`src/rtl/ex_operand_muldiv.sv`:
```
// EX-stage operand forwarding muxes plus an iterative multiply/divide unit
// with HI/LO result registers. One iteration per cycle, 32 iterations.
module ex_operand_muldiv (
  input  logic        clk,
  input  logic        rst_n,
  input  logic [1:0]  EX_Forward_1,
  input  logic [1:0]  EX_Forward_2,
  input  logic [31:0] rs_data,
  input  logic [31:0] rt_data,
  input  logic [31:0] ex_mem_result,
  input  logic [31:0] mem_wb_result,
  input  logic [2:0]  md_op,
  input  logic        md_valid,
  input  logic        flush,
  output logic [31:0] op_a,
  output logic [31:0] op_b,
  output logic [31:0] hi,
  output logic [31:0] lo,
  output logic        md_busy
);

  typedef enum logic [1:0] {IDLE, RUN, DONE} state_t;

  localparam logic [2:0] OP_MULT  = 3'b001;
  localparam logic [2:0] OP_MULTU = 3'b010;
  localparam logic [2:0] OP_DIV   = 3'b011;
  localparam logic [2:0] OP_DIVU  = 3'b100;
  localparam logic [2:0] OP_MTHI  = 3'b101;
  localparam logic [2:0] OP_MTLO  = 3'b110;

  state_t      state_q, state_d;
  logic [5:0]  cnt_q, cnt_d;
  // Multiply: {partial product, remaining multiplier bits}.
  // Divide:   {remainder, dividend bits shifting into quotient}.
  logic [63:0] acc_q, acc_d;
  logic [31:0] opnd_q, opnd_d;      // multiplicand or divisor magnitude
  logic        is_div_q, is_div_d;
  logic        neg_res_q, neg_res_d; // negate product/quotient at the end
  logic        neg_rem_q, neg_rem_d; // negate remainder at the end
  logic        div0_q, div0_d;
  logic [31:0] hi_q, hi_d;
  logic [31:0] lo_q, lo_d;

  logic        signed_op;
  logic [31:0] a_mag, b_mag;
  logic [32:0] mul_sum;
  logic [32:0] rem_shift;
  logic        div_ge;
  logic [31:0] div_diff;
  logic [63:0] prod_fixed;

  // Operand forwarding muxes, purely combinational.
  always_comb begin
    case (EX_Forward_1)
      2'b01:   op_a = ex_mem_result;
      2'b10:   op_a = mem_wb_result;
      default: op_a = rs_data;
    endcase
    case (EX_Forward_2)
      2'b01:   op_b = ex_mem_result;
      2'b10:   op_b = mem_wb_result;
      default: op_b = rt_data;
    endcase
  end

  // Operand magnitudes and per-iteration datapath terms.
  assign signed_op = (md_op == OP_MULT) || (md_op == OP_DIV);
  assign a_mag     = (signed_op && op_a[31]) ? (~op_a + 32'd1) : op_a;
  assign b_mag     = (signed_op && op_b[31]) ? (~op_b + 32'd1) : op_b;
  assign mul_sum   = {1'b0, acc_q[63:32]} + (acc_q[0] ? {1'b0, opnd_q} : 33'd0);
  assign rem_shift = {acc_q[63:32], acc_q[31]};
  assign div_ge    = rem_shift >= {1'b0, opnd_q};
  // The true difference is below the divisor, so 32 bits hold it exactly.
  assign div_diff  = acc_q[62:31] - opnd_q;
  assign prod_fixed = neg_res_q ? (~acc_q + 64'd1) : acc_q;

  // Next-state, iteration and result-write logic; flush overrides everything.
  always_comb begin
    state_d   = state_q;
    cnt_d     = cnt_q;
    acc_d     = acc_q;
    opnd_d    = opnd_q;
    is_div_d  = is_div_q;
    neg_res_d = neg_res_q;
    neg_rem_d = neg_rem_q;
    div0_d    = div0_q;
    hi_d      = hi_q;
    lo_d      = lo_q;
    if (flush) begin
      state_d = IDLE;
    end else begin
      case (state_q)
        IDLE: begin
          if (md_valid) begin
            case (md_op)
              OP_MULT, OP_MULTU: begin
                acc_d     = {32'd0, b_mag};
                opnd_d    = a_mag;
                is_div_d  = 1'b0;
                neg_res_d = signed_op && (op_a[31] ^ op_b[31]);
                neg_rem_d = 1'b0;
                div0_d    = 1'b0;
                cnt_d     = 6'd0;
                state_d   = RUN;
              end
              OP_DIV, OP_DIVU: begin
                acc_d     = {32'd0, a_mag};
                opnd_d    = b_mag;
                is_div_d  = 1'b1;
                neg_res_d = signed_op && (op_a[31] ^ op_b[31]);
                neg_rem_d = signed_op && op_a[31];
                div0_d    = (op_b == 32'd0);
                cnt_d     = 6'd0;
                state_d   = RUN;
              end
              OP_MTHI: hi_d = op_a;
              OP_MTLO: lo_d = op_a;
              default: ;
            endcase
          end
        end
        RUN: begin
          if (is_div_q) begin
            acc_d = div_ge ? {div_diff, acc_q[30:0], 1'b1} : {acc_q[62:0], 1'b0};
          end else begin
            acc_d = {mul_sum, acc_q[31:1]};
          end
          cnt_d = cnt_q + 6'd1;
          if (cnt_q == 6'd31) state_d = DONE;
        end
        DONE: begin
          if (is_div_q) begin
            // Dividing by zero leaves |dividend| as remainder, so the sign
            // fix alone restores hi = dividend; only lo needs overriding.
            lo_d = div0_q ? 32'hFFFF_FFFF
                 : (neg_res_q ? (~acc_q[31:0] + 32'd1) : acc_q[31:0]);
            hi_d = neg_rem_q ? (~acc_q[63:32] + 32'd1) : acc_q[63:32];
          end else begin
            hi_d = prod_fixed[63:32];
            lo_d = prod_fixed[31:0];
          end
          state_d = IDLE;
        end
        default: state_d = IDLE;
      endcase
    end
  end

  // State and datapath registers with asynchronous clear.
  always_ff @(posedge clk or negedge rst_n) begin
    if (!rst_n) begin
      state_q   <= IDLE;
      cnt_q     <= 6'd0;
      acc_q     <= 64'd0;
      opnd_q    <= 32'd0;
      is_div_q  <= 1'b0;
      neg_res_q <= 1'b0;
      neg_rem_q <= 1'b0;
      div0_q    <= 1'b0;
      hi_q      <= 32'd0;
      lo_q      <= 32'd0;
    end else begin
      state_q   <= state_d;
      cnt_q     <= cnt_d;
      acc_q     <= acc_d;
      opnd_q    <= opnd_d;
      is_div_q  <= is_div_d;
      neg_res_q <= neg_res_d;
      neg_rem_q <= neg_rem_d;
      div0_q    <= div0_d;
      hi_q      <= hi_d;
      lo_q      <= lo_d;
    end
  end

  assign hi      = hi_q;
  assign lo      = lo_q;
  assign md_busy = (state_q != IDLE);

endmodule

```
`config.mk`:
```
export PLATFORM = ihp-sg13g2
export DESIGN_NAME = ex_operand_muldiv
export DESIGN_NICKNAME = d
export VERILOG_FILES = /design/src/rtl/ex_operand_muldiv.sv
export SDC_FILE = /design/constraint.sdc
export NUM_CORES = 1
export LEC_CHECK = 0
export ABC_AREA = 1
export BUFFER_PORTS_ARGS = -buffer_cell sg13g2_buf_4
export CORE_MARGIN = 24
export CORE_UTILIZATION = 23
export CTS_CLUSTER_SIZE = 8
export DETAILED_ROUTE_END_ITERATION = 10
export HOLD_SLACK_MARGIN = 0.1
export RECOVER_POWER = 25
export SLEW_MARGIN = 20
export SYNTH_ARGS = -nofsm -noshare
export SYNTH_HDL_FRONTEND = slang
export SYNTH_SLANG_ARGS = --single-unit
```
`constraint.sdc`:
```
create_clock -name clk -period 3 [get_ports clk]
set_clock_uncertainty 0.05 [all_clocks]
set_input_delay 0.15 -clock clk [delete_from_list [all_inputs] [get_ports clk]]
set_output_delay 0.15 -clock clk [all_outputs]
set_load 0.02 [all_outputs]
```
`ihp-sg13g2_excerpts/config.mk`:
```
# From ihp-sg13g2/config.mk (excerpt)
# A value set with ?= is a default, which the design's own settings replace.
export DONT_USE_CELLS += \
sg13g2_lgcp_1 \
sg13g2_sighold \
sg13g2_slgcp_1 \
sg13g2_dfrbp_2
export IO_PLACER_V ?= Metal2
export IO_PLACER_H ?= Metal3
export MIN_ROUTING_LAYER    ?= Metal2
export MAX_ROUTING_LAYER    ?= Metal5
```
`ihp-sg13g2_excerpts/tech.lef`:
```
# From ihp-sg13g2/lef/sg13g2_tech.lef (excerpt)
LAYER Metal2
  TYPE ROUTING ;
  DIRECTION VERTICAL ;
  PITCH 0.48 ;
  WIDTH 0.20 ;
END Metal2
LAYER Metal3
  TYPE ROUTING ;
  DIRECTION HORIZONTAL ;
  PITCH 0.42 ;
  WIDTH 0.20 ;
END Metal3
LAYER Metal4
  TYPE ROUTING ;
  DIRECTION VERTICAL ;
  PITCH 0.48 ;
  WIDTH 0.20 ;
END Metal4
LAYER Metal5
  TYPE ROUTING ;
  DIRECTION HORIZONTAL ;
  PITCH 0.42 ;
  WIDTH 0.20 ;
END Metal5
# From ihp-sg13g2/lef/sg13g2_stdcell.lef (excerpt)
SITE CoreSite
  CLASS CORE ;
  SIZE 0.48 BY 3.78 ;
END CoreSite
```
`ihp-sg13g2_excerpts/setRC.tcl`:
```
# From ihp-sg13g2/setRC.tcl (excerpt)
# Resistance in kohm and capacitance in pF, per um of wire. Final timing uses extracted values instead.
set_layer_rc -layer Metal2 -resistance 2.53519E-03 -capacitance 1.69121E-04
set_layer_rc -layer Metal3 -resistance 1.54329E-03 -capacitance 1.82832E-04
set_layer_rc -layer Metal4 -resistance 6.31424E-04 -capacitance 1.66454E-04
set_layer_rc -layer Metal5 -resistance 6.84051E-04 -capacitance 8.57431E-05
set_wire_rc -signal -resistance 2.07259E-03 -capacitance 1.73072E-04
set_wire_rc -clock -resistance 2.48603E-03 -capacitance 1.44812E-04
```
`ihp-sg13g2_excerpts/cells.lib`:
```
/* An excerpt, not the whole library; the values are those that the flow read. Cells: for some kinds
   of gate, the type with the most instances after synthesis of the first run. Some cells of the
   worst setup path after layout of the first run are included. Delay tables are given for some arcs
   of that path, cut to the rows and columns near its slews and loads. Of an arc's conditions, only
   those that set its delay on the path are kept. Further tables are examples, with their first few
   index points only. Everything else is left out. */
/* ihp-sg13g2/lib/sg13g2_stdcell_typ_1p20V_25C.lib */
library (sg13g2_stdcell_typ_1p20V_25C) {
  delay_model : table_lookup;
  capacitive_load_unit (1,pf);
  leakage_power_unit : "1pW";
  time_unit : "1ns";
  voltage_unit : "1V";
  input_threshold_pct_fall : 50;
  input_threshold_pct_rise : 50;
  nom_temperature : 25;
  nom_voltage : 1.2;
  output_threshold_pct_fall : 50;
  output_threshold_pct_rise : 50;
  slew_lower_threshold_pct_fall : 20;
  slew_lower_threshold_pct_rise : 20;
  slew_upper_threshold_pct_fall : 80;
  slew_upper_threshold_pct_rise : 80;
  operating_conditions (sg13g2_stdcell_typ_1p20V_25C) {
    process : 1;
    temperature : 25;
    voltage : 1.2;
  }
  power_lut_template (POWER_7x7ds1) {
    variable_1 : input_transition_time;
    variable_2 : total_output_net_capacitance;
  }
  lu_table_template (TIMING_DELAY_7x7ds1) {
    variable_1 : input_net_transition;
    variable_2 : total_output_net_capacitance;
  }
  cell (sg13g2_a21oi_1) {
    area : 9.072;
    cell_leakage_power : 114.477;
    pin (Y) {
      direction : "output";
      function : "!((A1*A2)+B1)";
    }
    pin (A1) {
      direction : "input";
      capacitance : 0.00301392;
      rise_capacitance : 0.00298592;
      fall_capacitance : 0.00304192;
    }
    pin (A2) {
      direction : "input";
      capacitance : 0.00304949;
      rise_capacitance : 0.00309582;
      fall_capacitance : 0.00300316;
    }
    pin (B1) {
      direction : "input";
      capacitance : 0.00287829;
      rise_capacitance : 0.0029488;
      fall_capacitance : 0.00280779;
    }
  }
  cell (sg13g2_a22oi_1) {
    area : 10.8486;
    pin (Y) {
      direction : "output";
      function : "!((A1*A2)+(B1*B2))";
      timing () {
        related_pin : "B2";
        timing_sense : negative_unate;
        timing_type : combinational;
        when : "(A1 * !A2)";
        cell_fall (TIMING_DELAY_7x7ds1) {
          index_1 ("0.0966, 0.174");
          index_2 ("0.001, 0.0234");
          values ( \
            "0.0598503, 0.170419", \
            "0.0741788, 0.206527" \
          );
        }
      }
    }
    pin (A1) {
      direction : "input";
      capacitance : 0.00310361;
      rise_capacitance : 0.00308057;
      fall_capacitance : 0.00312665;
    }
    pin (A2) {
      direction : "input";
      capacitance : 0.00309569;
      rise_capacitance : 0.00314706;
      fall_capacitance : 0.00304433;
    }
    pin (B1) {
      direction : "input";
      capacitance : 0.00303787;
      rise_capacitance : 0.00317505;
      fall_capacitance : 0.0029007;
    }
    pin (B2) {
      direction : "input";
      capacitance : 0.00301539;
      rise_capacitance : 0.00307879;
      fall_capacitance : 0.002952;
    }
  }
  cell (sg13g2_buf_2) {
    area : 9.072;
    pin (X) {
      direction : "output";
      function : "A";
      timing () {
        related_pin : "A";
        timing_sense : positive_unate;
        timing_type : combinational;
        cell_fall (TIMING_DELAY_7x7ds1) {
          index_1 ("0.0186, 0.0966");
          index_2 ("0.001, 0.0468");
          values ( \
            "0.0610477, 0.122568", \
            "0.0973287, 0.160149" \
          );
        }
      }
    }
    pin (A) {
      direction : "input";
      capacitance : 0.00261926;
      rise_capacitance : 0.002663;
      fall_capacitance : 0.00257552;
    }
  }
  cell (sg13g2_dfrbpq_2) {
    area : 50.8032;
    pin (Q) {
      direction : "output";
      function : "IQ";
      timing () {
        related_pin : "CLK";
        timing_sense : non_unate;
        timing_type : rising_edge;
        cell_fall (TIMING_DELAY_7x7ds1) {
          index_1 ("0.0186, 0.0966");
          index_2 ("0.001, 0.0468, 0.078");
          values ( \
            "0.166796, 0.229169, 0.264228", \
            "0.204373, 0.266674, 0.301771" \
          );
        }
      }
    }
    pin (CLK) {
      direction : "input";
      capacitance : 0.00277906;
      rise_capacitance : 0.00297907;
      fall_capacitance : 0.00254571;
    }
    pin (D) {
      direction : "input";
      capacitance : 0.00142328;
      rise_capacitance : 0.00141333;
      fall_capacitance : 0.00143324;
    }
    pin (RESET_B) {
      direction : "input";
      capacitance : 0.00513072;
      rise_capacitance : 0.00514108;
      fall_capacitance : 0.00512209;
    }
    ff (IQ,IQN) {
      clear : "RESET_B'";
      clocked_on : "CLK";
      next_state : "D";
    }
  }
  cell (sg13g2_inv_1) {
    area : 5.4432;
    cell_leakage_power : 63.0032;
    pin (Y) {
      direction : "output";
      function : "!(A)";
    }
    pin (A) {
      direction : "input";
      capacitance : 0.00286745;
      rise_capacitance : 0.0029192;
      fall_capacitance : 0.00281571;
    }
  }
  cell (sg13g2_nand2_1) {
    area : 7.2576;
    cell_leakage_power : 81.2456;
    pin (Y) {
      direction : "output";
      function : "!(A*B)";
      timing () {
        related_pin : "A";
        timing_sense : negative_unate;
        timing_type : combinational;
        cell_fall (TIMING_DELAY_7x7ds1) {
          index_1 ("0.0186, 0.0966, 0.174");
          index_2 ("0.001, 0.0234");
          values ( \
            "0.0301493, 0.124142", \
            "0.0529312, 0.165599", \
            "0.0657727, 0.201198" \
          );
        }
      }
      internal_power () {
        related_pin : "B";
        rise_power (POWER_7x7ds1) {
          index_1 ("0.0186, 0.0966, 0.174");
          index_2 ("0.001, 0.0234");
          values ( \
            "0.00191815, 0.00206323", \
            "0.00176814, 0.00192937", \
            "0.00188254, 0.00186873" \
          );
        }
      }
    }
    pin (A) {
      direction : "input";
      capacitance : 0.00288593;
      rise_capacitance : 0.00292764;
      fall_capacitance : 0.00284422;
    }
    pin (B) {
      direction : "input";
      capacitance : 0.00297812;
      rise_capacitance : 0.00309603;
      fall_capacitance : 0.0028602;
    }
  }
  cell (sg13g2_nor2_1) {
    area : 7.2576;
    cell_leakage_power : 82.9235;
    pin (Y) {
      direction : "output";
      function : "!(A+B)";
    }
    pin (A) {
      direction : "input";
      capacitance : 0.00304068;
      rise_capacitance : 0.00301218;
      fall_capacitance : 0.00306918;
    }
    pin (B) {
      direction : "input";
      capacitance : 0.00291906;
      rise_capacitance : 0.00299277;
      fall_capacitance : 0.00284534;
    }
  }
  cell (sg13g2_nor2_2) {
    area : 10.8864;
    pin (Y) {
      direction : "output";
      function : "!(A+B)";
      timing () {
        related_pin : "A";
        timing_sense : negative_unate;
        timing_type : combinational;
        cell_rise (TIMING_DELAY_7x7ds1) {
          index_1 ("0.0186, 0.0966");
          index_2 ("0.001, 0.0234");
          values ( \
            "0.0393946, 0.106203", \
            "0.0627281, 0.136898" \
          );
        }
      }
    }
    pin (A) {
      direction : "input";
      capacitance : 0.00580332;
      rise_capacitance : 0.0057576;
      fall_capacitance : 0.00584904;
    }
    pin (B) {
      direction : "input";
      capacitance : 0.00560432;
      rise_capacitance : 0.00575112;
      fall_capacitance : 0.00545751;
    }
  }
  cell (sg13g2_o21ai_1) {
    area : 9.072;
    cell_leakage_power : 126.64;
    pin (Y) {
      direction : "output";
      function : "!((A1+A2)*B1)";
      timing () {
        related_pin : "A1";
        timing_sense : negative_unate;
        timing_type : combinational;
        cell_rise (TIMING_DELAY_7x7ds1) {
          index_1 ("0.0186, 0.0966, 0.174");
          index_2 ("0.001, 0.0234");
          values ( \
            "0.0668415, 0.223627", \
            "0.0953483, 0.256032", \
            "0.113884, 0.283765" \
          );
        }
      }
    }
    pin (A1) {
      direction : "input";
      capacitance : 0.00337155;
      rise_capacitance : 0.00346418;
      fall_capacitance : 0.00327892;
    }
    pin (A2) {
      direction : "input";
      capacitance : 0.0033406;
      rise_capacitance : 0.00352754;
      fall_capacitance : 0.00315366;
    }
    pin (B1) {
      direction : "input";
      capacitance : 0.00320963;
      rise_capacitance : 0.00329962;
      fall_capacitance : 0.00311964;
    }
  }
}
```
Use of the excerpt's cells after synthesis of the first run
{ "synth_cells_by_type": {"columns": ["lib_cell", "n", "total_area_um2"], "rows": [
  ["nand2_1", 382, 2772.4],
  ["inv_1", 339, 1845.2],
  ["nor2_1", 303, 2199.1],
  ["o21ai_1", 250, 2268.0],
  ["a21oi_1", 187, 1696.5],
  ["a22oi_1", 117, 1269.3],
  ["buf_2", 28, 254.0],
  ["nor2_2", 19, 206.8],
  ["other types (24)", 894, 15952.2],
  ["total", 2519, 28463.5]
]} }

Worst setup path after layout of the first run, arc by arc
Extracted parasitics: loads include the wires, and delays are computed at the effective capacitance, not at the whole load.
{ "layout_path_start": {"path_kind": "reg2reg", "launch_clk_at_ns": 0.3010} }
{ "layout_arcs": {"columns": ["lib_cell", "arc", "edges", "wire_delay_in_ns", "input_slew_ns", "fanout", "load_pF", "arc_delay_ns", "t_out_ns"], "rows": [
  ["dfrbpq_2", "CLK -> Q", "rise -> fall", 0.0000, 0.0202, 2, 0.0117, 0.1821, 0.4831],
  ["nor2_2", "A -> Y", "fall -> rise", 0.0001, 0.0313, 2, 0.0186, 0.0965, 0.5797],
  ["nand3_1", "A -> Y", "rise -> fall", 0.0004, 0.0940, 2, 0.0104, 0.1304, 0.7105],
  ["buf_1", "A -> X", "fall -> fall", 0.0001, 0.1140, 1, 0.0072, 0.1058, 0.8164],
  ["buf_1", "A -> X", "fall -> fall", 0.0001, 0.0341, 1, 0.0026, 0.0631, 0.8795],
  ["buf_1", "A -> X", "fall -> fall", 0.0000, 0.0190, 1, 0.0039, 0.0600, 0.9396],
  ["buf_1", "A -> X", "fall -> fall", 0.0000, 0.0221, 1, 0.0054, 0.0650, 1.0046],
  ["buf_1", "A -> X", "fall -> fall", 0.0001, 0.0262, 1, 0.0046, 0.0648, 1.0694],
  ["buf_1", "A -> X", "fall -> fall", 0.0001, 0.0242, 1, 0.0110, 0.0798, 1.1493],
  ["buf_2", "A -> X", "fall -> fall", 0.0002, 0.0428, 1, 0.0094, 0.0836, 1.2331],
  ["buf_2", "A -> X", "fall -> fall", 0.0002, 0.0277, 1, 0.0074, 0.0739, 1.3072],
  ["buf_1", "A -> X", "fall -> fall", 0.0001, 0.0247, 1, 0.0068, 0.0695, 1.3768],
  ["[... 21 more ...]", null, null, null, null, null, null, null, null],
  ["buf_1", "A -> X", "fall -> fall", 0.0000, 0.0238, 1, 0.0104, 0.0779, 2.9778],
  ["buf_1", "A -> X", "fall -> fall", 0.0002, 0.0408, 1, 0.0030, 0.0670, 3.0450],
  ["buf_1", "A -> X", "fall -> fall", 0.0000, 0.0204, 1, 0.0100, 0.0756, 3.1207],
  ["buf_1", "A -> X", "fall -> fall", 0.0002, 0.0397, 1, 0.0051, 0.0717, 3.1925],
  ["buf_1", "A -> X", "fall -> fall", 0.0000, 0.0260, 1, 0.0139, 0.0875, 3.2801],
  ["buf_1", "A -> X", "fall -> fall", 0.0003, 0.0515, 1, 0.0077, 0.0831, 3.3635],
  ["buf_1", "A -> X", "fall -> fall", 0.0001, 0.0336, 1, 0.0051, 0.0690, 3.4326],
  ["buf_1", "A -> X", "fall -> fall", 0.0000, 0.0257, 2, 0.0078, 0.0726, 3.5052],
  ["nand3_1", "A -> Y", "fall -> rise", 0.0000, 0.0334, 1, 0.0038, 0.0386, 3.5439],
  ["nand2_1", "A -> Y", "rise -> fall", 0.0000, 0.0511, 1, 0.0054, 0.0598, 3.6037],
  ["o21ai_1", "A1 -> Y", "fall -> rise", 0.0000, 0.0616, 1, 0.0098, 0.1448, 3.7485],
  ["a22oi_1", "B2 -> Y", "rise -> fall", 0.0002, 0.1304, 1, 0.0020, 0.0716, 3.8203]
]} }
{ "layout_path_end": {"arrival_ns": 3.8203, "required_time_ns": 3.1249, "path_slack_ns": -0.6955} }

==> out/summary.txt, run 1 <==
Simple-Gate Fraction of Synth Area - 0.288
vias in the first global route - 19200
mux cell area share after synthesis - 0
Slew Limit Fails - 0
clock tree from TritonCTS - built
Crit Path Max Fanout - 2
Critical Path AT - 3.82 ns
Distinct cells, synth - 32
Slew @ Worst Pin - 0.530 ns
Pre-antenna DRT Iters - 5
final worst path period need - 3.70 ns
initial core utilization - 0.233
wire length on Metal2 - 45700 um
DP Area - 35000 um^2
overall power - 15.4 mW
CP max stage delay - 0.18 ns
first-pass GRT wire length - 142000 um
Leak - 5420 nW
status - complete, but fails checks
Synth warnings - 1
WL/cell - 29.7 um
max cap viols - 0
n_diodes - 0
Max-slew headroom - 0.789
via count - 20000
die height - 400 um
Mapped Nets - 2658
Mapped Area - 28500 um^2
WL Metal4 - 6620 um
DRT Wirelength - 99200 um
antenna violations before repair - 0
fillers - 8291
period utilization - 1.23
Final Hold Fails - 0
Post-Place Worst Slack - -0.545 ns
worst skew pair latency - 0.30 ns
post-synthesis register bit count - 172
final instance area - 38900 um^2
Die X-Extent - 400 um
FP Rows - 92
H-tree depth - 5
slowest CP cell - dfrbpq_2
combinational family with the most area after synthesis - simple AND/OR/NAND/NOR gates
area grow syn2layout - 36.7%
Routability Congestion - 0.608
failing checks - max-fanout violations, negative setup slack
Tightest Hold Check Type - primary input to register
Routed Antenna Nets - 0
Clock Sinks - 172
CP most frequent cell - buf_1
final setup margin - -0.695 ns
Nets - 3470
Compound-Gate Fraction of Synth Area - 0.224
Via density - 6.00
Worst setup EP type - register
port bufs - 267
IO Count - 268
most frequent cells in the layout - buf_1, inv_1, nand2_1
Setup-failing EPs final - 75
Num CTS Buffers - 49
CTS max path bufs - 3
CP Launch Type - register
XOR/XNOR Fraction of Synth Area - 0.0622
PD cells - 397 nW/um^2
Root Driver - buf_16
full die area - 160000 um^2
Mapped Avg Cell Area - 11.3 um^2
RSZ-0062 raised after global routing - yes
Fmax achieved - 271 MHz
1st-iter DRT viols - 1531
Tap Cells - 0
core area - 122000 um^2
post-layout util - 0.318
Tot GR Track Use - 0.0776
Req. time, crit path - 3.12 ns
Post-Syn Instances - 2519
Setup CP Type - register to register
pin count of the biggest net entering global routing - 17
pins over their fanout limit - 1
WHS - 0.199 ns
Worst-path clk slew - 0.02 ns
Peak VDD IR - 15400 uV
Routed Metal3 length - 46800 um
post-detail-place hpwl - 81400 um
sequential share of the synthesized area - 0.296
share of layout cells above drive strength 1 - 0.158
drt drc - 0
GR Overflow Total - 0
most common cell after layout, fill and taps aside - buf_1
[synth_stat cells, drive strengths merged]
| cell | instances | area, um^2 |
|---|---|---|
| and2 | 7 | 63.5 |
| dfrbpq | 172 | 8430 |
| buf | 215 | 1760 |
| a21oi | 195 | 1810 |
| nor4 | 3 | 32.7 |
| nand2 | 396 | 2920 |
| nor2 | 322 | 2410 |
| a22oi | 117 | 1270 |
| inv | 348 | 1910 |
| xnor2 | 115 | 1670 |
| nand4 | 7 | 76.2 |
| nor2b | 43 | 394 |
| a21o | 15 | 191 |
| nand2b | 45 | 408 |
| nand3 | 143 | 1300 |
| xor2 | 7 | 102 |
| a221oi | 58 | 842 |
| o21ai | 250 | 2270 |
| nand3b | 10 | 127 |
| and3 | 1 | 12.7 |
| nor3 | 50 | 468 |
[routing by layer]
| layer | global-route usage | vias up | part of all wire |
|---|---|---|---|
| Metal5 | 0 | - | 0.00097 |
| Metal4 | 0.00565 | 23 | 0.067 |
| Metal3 | 0.135 | 818 | 0.47 |
| Metal2 | 0.174 | 9201 | 0.46 |
| Metal1 | - | 9998 | - |
[critical path: cells and delay by family, from the launching register on]
family	cells	cell delay, ns
buffers and inverters	38	2.77
and+or+nand+nor	4	0.33
AOI/OAI and AO/OA	2	0.21
DFF	1	0.18
[final timing paths]
path | slack, ns | from | to | depth (start not counted)
setup / recovery | -0.70 | acc_q[0]$_DFFE_PN0P_ | lo[4]$_DFFE_PN0P_ | 44
min in group asynchronous | 0.59 | rst_n | lo[8]$_DFFE_PN0P_ | 2
max in group asynchronous | 1.44 | rst_n | acc_q[30]$_DFFE_PN0P_ | 5
hold reg to reg | 0.24 | hi[22]$_DFFE_PN0P_ | hi[22]$_DFFE_PN0P_ | 2
hold / removal | 0.20 | rt_data[23] | opnd_q[23]$_DFFE_PN0P_ | 4
setup reg to reg | -0.70 | acc_q[0]$_DFFE_PN0P_ | lo[4]$_DFFE_PN0P_ | 44
[timing repair]
action,in CTS,in global routing
endpoints found under the hold margin,7,0
pin swaps,7,61
hold buffers,5,0
setup endpoints to repair,75,86
resized for setup,51,167
setup buffers,98,69
[flip-flops by register name, summed over array words and instances (netlist names)]
signal / count
div0_q: 1
hi: 32
is_div_q: 1
acc_q: 64
cnt_q: 6
opnd_q: 32
lo: 32
state_q: 2
neg_res_q: 1
neg_rem_q: 1
[layout make-up]
cell class                      instances  area, um^2  area share
Multi-Input combinational cell       1784       17000       0.436
Inverter                              348        1950      0.0501
Clock buffer                           50        2230      0.0573
Sequential cell                       172        8430       0.217
Clock inverter                         12        65.3     0.00168
Timing Repair Buffer                  976        9280       0.238
[where the power goes]
part | internal [mW] | switching (mW) | total [mW]
sequential | 4.05 | 0.458 | 4.50
combinational | 3.27 | 4.32 | 7.59
clock | 2.38 | 0.963 | 3.35
total | 9.69 | 5.74 | 15.4
[through the flow]
step	instances	setup TNS, ns
finish	3342	-25.85
detailed placement	3139	-28.38
CTS	3304	-18.28
global placement	3139	-23.60
floorplan	2519	-4.06
global route	3342	-45.15
[logic make-up after synthesis]
family / Yosys count
buffers and inverters: 563
and+or+nand+nor: 1027
DFF: 172
AOI/OAI and AO/OA: 635
xor gates and xnor gates: 122
Note: power is estimated with default switching activity, not from simulation.
==> inputs of run 2 (changes only) <==
- MAX_ROUTING_LAYER: unset -> Metal4
==> run 2 against run 1 <==
The flow still finishes with violations (max-fanout violations, negative setup slack). Global-route usage rose by 2.9 points. Non-clock buffer count down 5. Critical endpoint unchanged. Die area unchanged. Worst hold slack worse by 0.0019 ns. Sequential share of layout area about the same. Highest routed layer is now Metal4. Power hardly changed. Largest cell class unchanged. First-iteration DRC count decreased by 9.3%.
==> out/summary.txt, run 2 (synthesized netlist as in run 1, its figures left out) <==
status - complete, but fails checks
failing checks - max-fanout violations, negative setup slack
most frequent cells in the layout - buf_1, inv_1, nand2_1
clock share of power - 0.217 (about the same)
Worst setup EP type - register
fillers - 8308 (+0.21%)
max FFs per register - 64 (unchanged)
Fmax achieved - 274 MHz (+1.2%)
clock tree from TritonCTS - built
Nets - 3465 (-0.14%)
first-pass GRT wire length - 142000 um (+0.16%)
Post-Place Worst Slack - -0.545 ns (unchanged)
Routability Congestion - 0.765 (+26%)
DRT Wirelength - 99100 um (-0.14%)
Tightest Hold Check Type - primary input to register
H-tree depth - 5 (unchanged)
Slew @ Worst Pin - 0.532 ns (+0.00220 ns)
Slew Limit Fails - 0 (unchanged)
1st-iter DRT viols - 1389 (-9.3%)
RSZ-0062 raised after global routing - yes
port bufs - 267 (unchanged)
most common cell after layout, fill and taps aside - buf_1
vias in the first global route - 19400 (+0.85%)
Tot GR Track Use - 0.107 (+0.0294)
PD cells - 397 nW/um^2 (+0.18%)
share of layout cells above drive strength 1 - 0.156 (-0.00156)
full die area - 160000 um^2 (unchanged)
overall power - 15.4 mW (about the same)
post-detail-place hpwl - 81400 um (unchanged)
Setup-failing EPs final - 76 (+1.3%)
Die X-Extent - 400 um (unchanged)
Max-slew headroom - 0.788 (-0.000877)
drt drc - 0 (unchanged)
Final Hold Fails - 0 (unchanged)
final worst path period need - 3.65 ns (-0.0424 ns)
Worst-path clk slew - 0.02 ns (about the same)
WL/cell - 29.7 um (about the same)
Routed Antenna Nets - 0 (unchanged)
Peak VDD IR - 15500 uV (+0.59%)
setup tns final - -24.20 ns (+1.65 ns)
switching part of the total - 0.371 (-0.000568)
Pre-antenna DRT Iters - 5 (unchanged)
worst skew pair latency - 0.31 ns (about the same)
Metal4 usage - 0.00586 (+0.000209)
via count - 20000 (+0.025%)
Top reg by flops - acc_q
pin count of the biggest net entering global routing - 17 (unchanged)
pins over their fanout limit - 1 (unchanged)
antenna violations before repair - 0 (unchanged)
GR Util Metal3 - 0.135 (about the same)
Metal2 global-route usage - 0.174 (-0.000392)
combinational share of power - 0.491 (about the same)
period utilization - 1.22 (-0.0141)
CP most frequent cell - buf_1
Clock Sinks - 172 (unchanged)
Req. time, crit path - 3.13 ns (about the same)
Setup CP Type - register to register
n_diodes - 0 (unchanged)
sequential share of power - 0.292 (about the same)
Via density - 6.01 (+0.17%)
max cap viols - 0 (unchanged)
Leak - 5420 nW (about the same)
Crit Path Max Fanout - 2 (unchanged)
CP Launch Type - register
Tap Cells - 0 (unchanged)
internal power - 9.70 mW (about the same)
IO Count - 268 (unchanged)
GR Overflow Total - 0 (unchanged)
initial core utilization - 0.233 (unchanged)
busiest grt layer - Metal2
area grow syn2layout - 36.5%
core area - 122000 um^2 (unchanged)
FP Rows - 92 (unchanged)
switching power - 5.73 mW (-0.15%)
CP max stage delay - 0.18 ns (about the same)
Root Driver - buf_16
CTS max path bufs - 3 (unchanged)
die height - 400 um (unchanged)
Critical Path AT - 3.78 ns (-0.04 ns)
Num CTS Buffers - 49 (unchanged)
slowest CP cell - dfrbpq_2
final setup margin - -0.653 ns (+0.0424 ns)
[run 2: power by group through the flow]
stage / combinational, mW / clock [mW] / sequential, mW
floorplan: 3.91 / 0 / 4.36
global placement: 6.37 / 0 / 4.51
detailed placement: 6.42 / 0 / 4.52
CTS: 7.03 / 3.35 / 4.51
global route: 8.29 / 3.46 / 4.57
finish: 7.59 / 3.35 / 4.51
[run 2: layout make-up]
| class | count | area [um^2] | area share |
|---|---|---|---|
| Multi-Input combinational cell | 1784 | 16900 | 0.436 |
| Timing Repair Buffer | 971 | 9240 | 0.238 |
| Sequential cell | 172 | 8430 | 0.217 |
| Clock buffer | 50 | 2230 | 0.0574 |
| Inverter | 348 | 1950 | 0.0502 |
| Clock inverter | 12 | 65.3 | 0.00168 |
[run 2: final timing paths]
kind	startpoint	to	slack (ns)	depth (start not counted)
worst max-delay path	acc_q[0]$_DFFE_PN0P_	lo[4]$_DFFE_PN0P_	-0.65	44
worst min-delay path	rt_data[23]	opnd_q[23]$_DFFE_PN0P_	0.20	4
worst max register to register	acc_q[0]$_DFFE_PN0P_	lo[4]$_DFFE_PN0P_	-0.65	44
worst min register to register	lo[1]$_DFFE_PN0P_	lo[1]$_DFFE_PN0P_	0.24	2
max in group asynchronous	rst_n	acc_q[30]$_DFFE_PN0P_	1.46	5
min in group asynchronous	rst_n	lo[8]$_DFFE_PN0P_	0.60	2
[run 2: timing repair]
item | in CTS | in global routing
hold buffers | 5 | 0
setup buffers | 98 | 60
cloned | 0 | 0
resized for setup | 51 | 157
pin swaps | 7 | 57
endpoints found under the hold margin | 7 | 0
endpoints found under the setup margin | 75 | 86
[run 2: critical path, delay by kind of cell, from the launching register on]
| family | cells | cell delay [ns] |
|---|---|---|
| and+or+nand+nor | 4 | 0.31 |
| buffers and inverters | 38 | 2.76 |
| DFF | 1 | 0.18 |
| AOI/OAI and AO/OA | 2 | 0.21 |
[run 2: per-layer routing]
metal	share of wire	wire length, um
Metal2	0.46	45900
Metal3	0.47	46900
Metal4	0.063	6270
Metal5	0	0
[run 2: per-stage QoR]
step	hold slack [ns]	std cells	util	instance area (um^2)
after floorplan	0.160	2519	-	28600
after CTS	0.145	3304	0.313	38300
after detailed placement	0.239	3139	0.286	35000
after global routing	0.184	3337	0.318	38800
after global placement	0.223	3139	0.286	35000
final	0.197	3337	0.318	38800
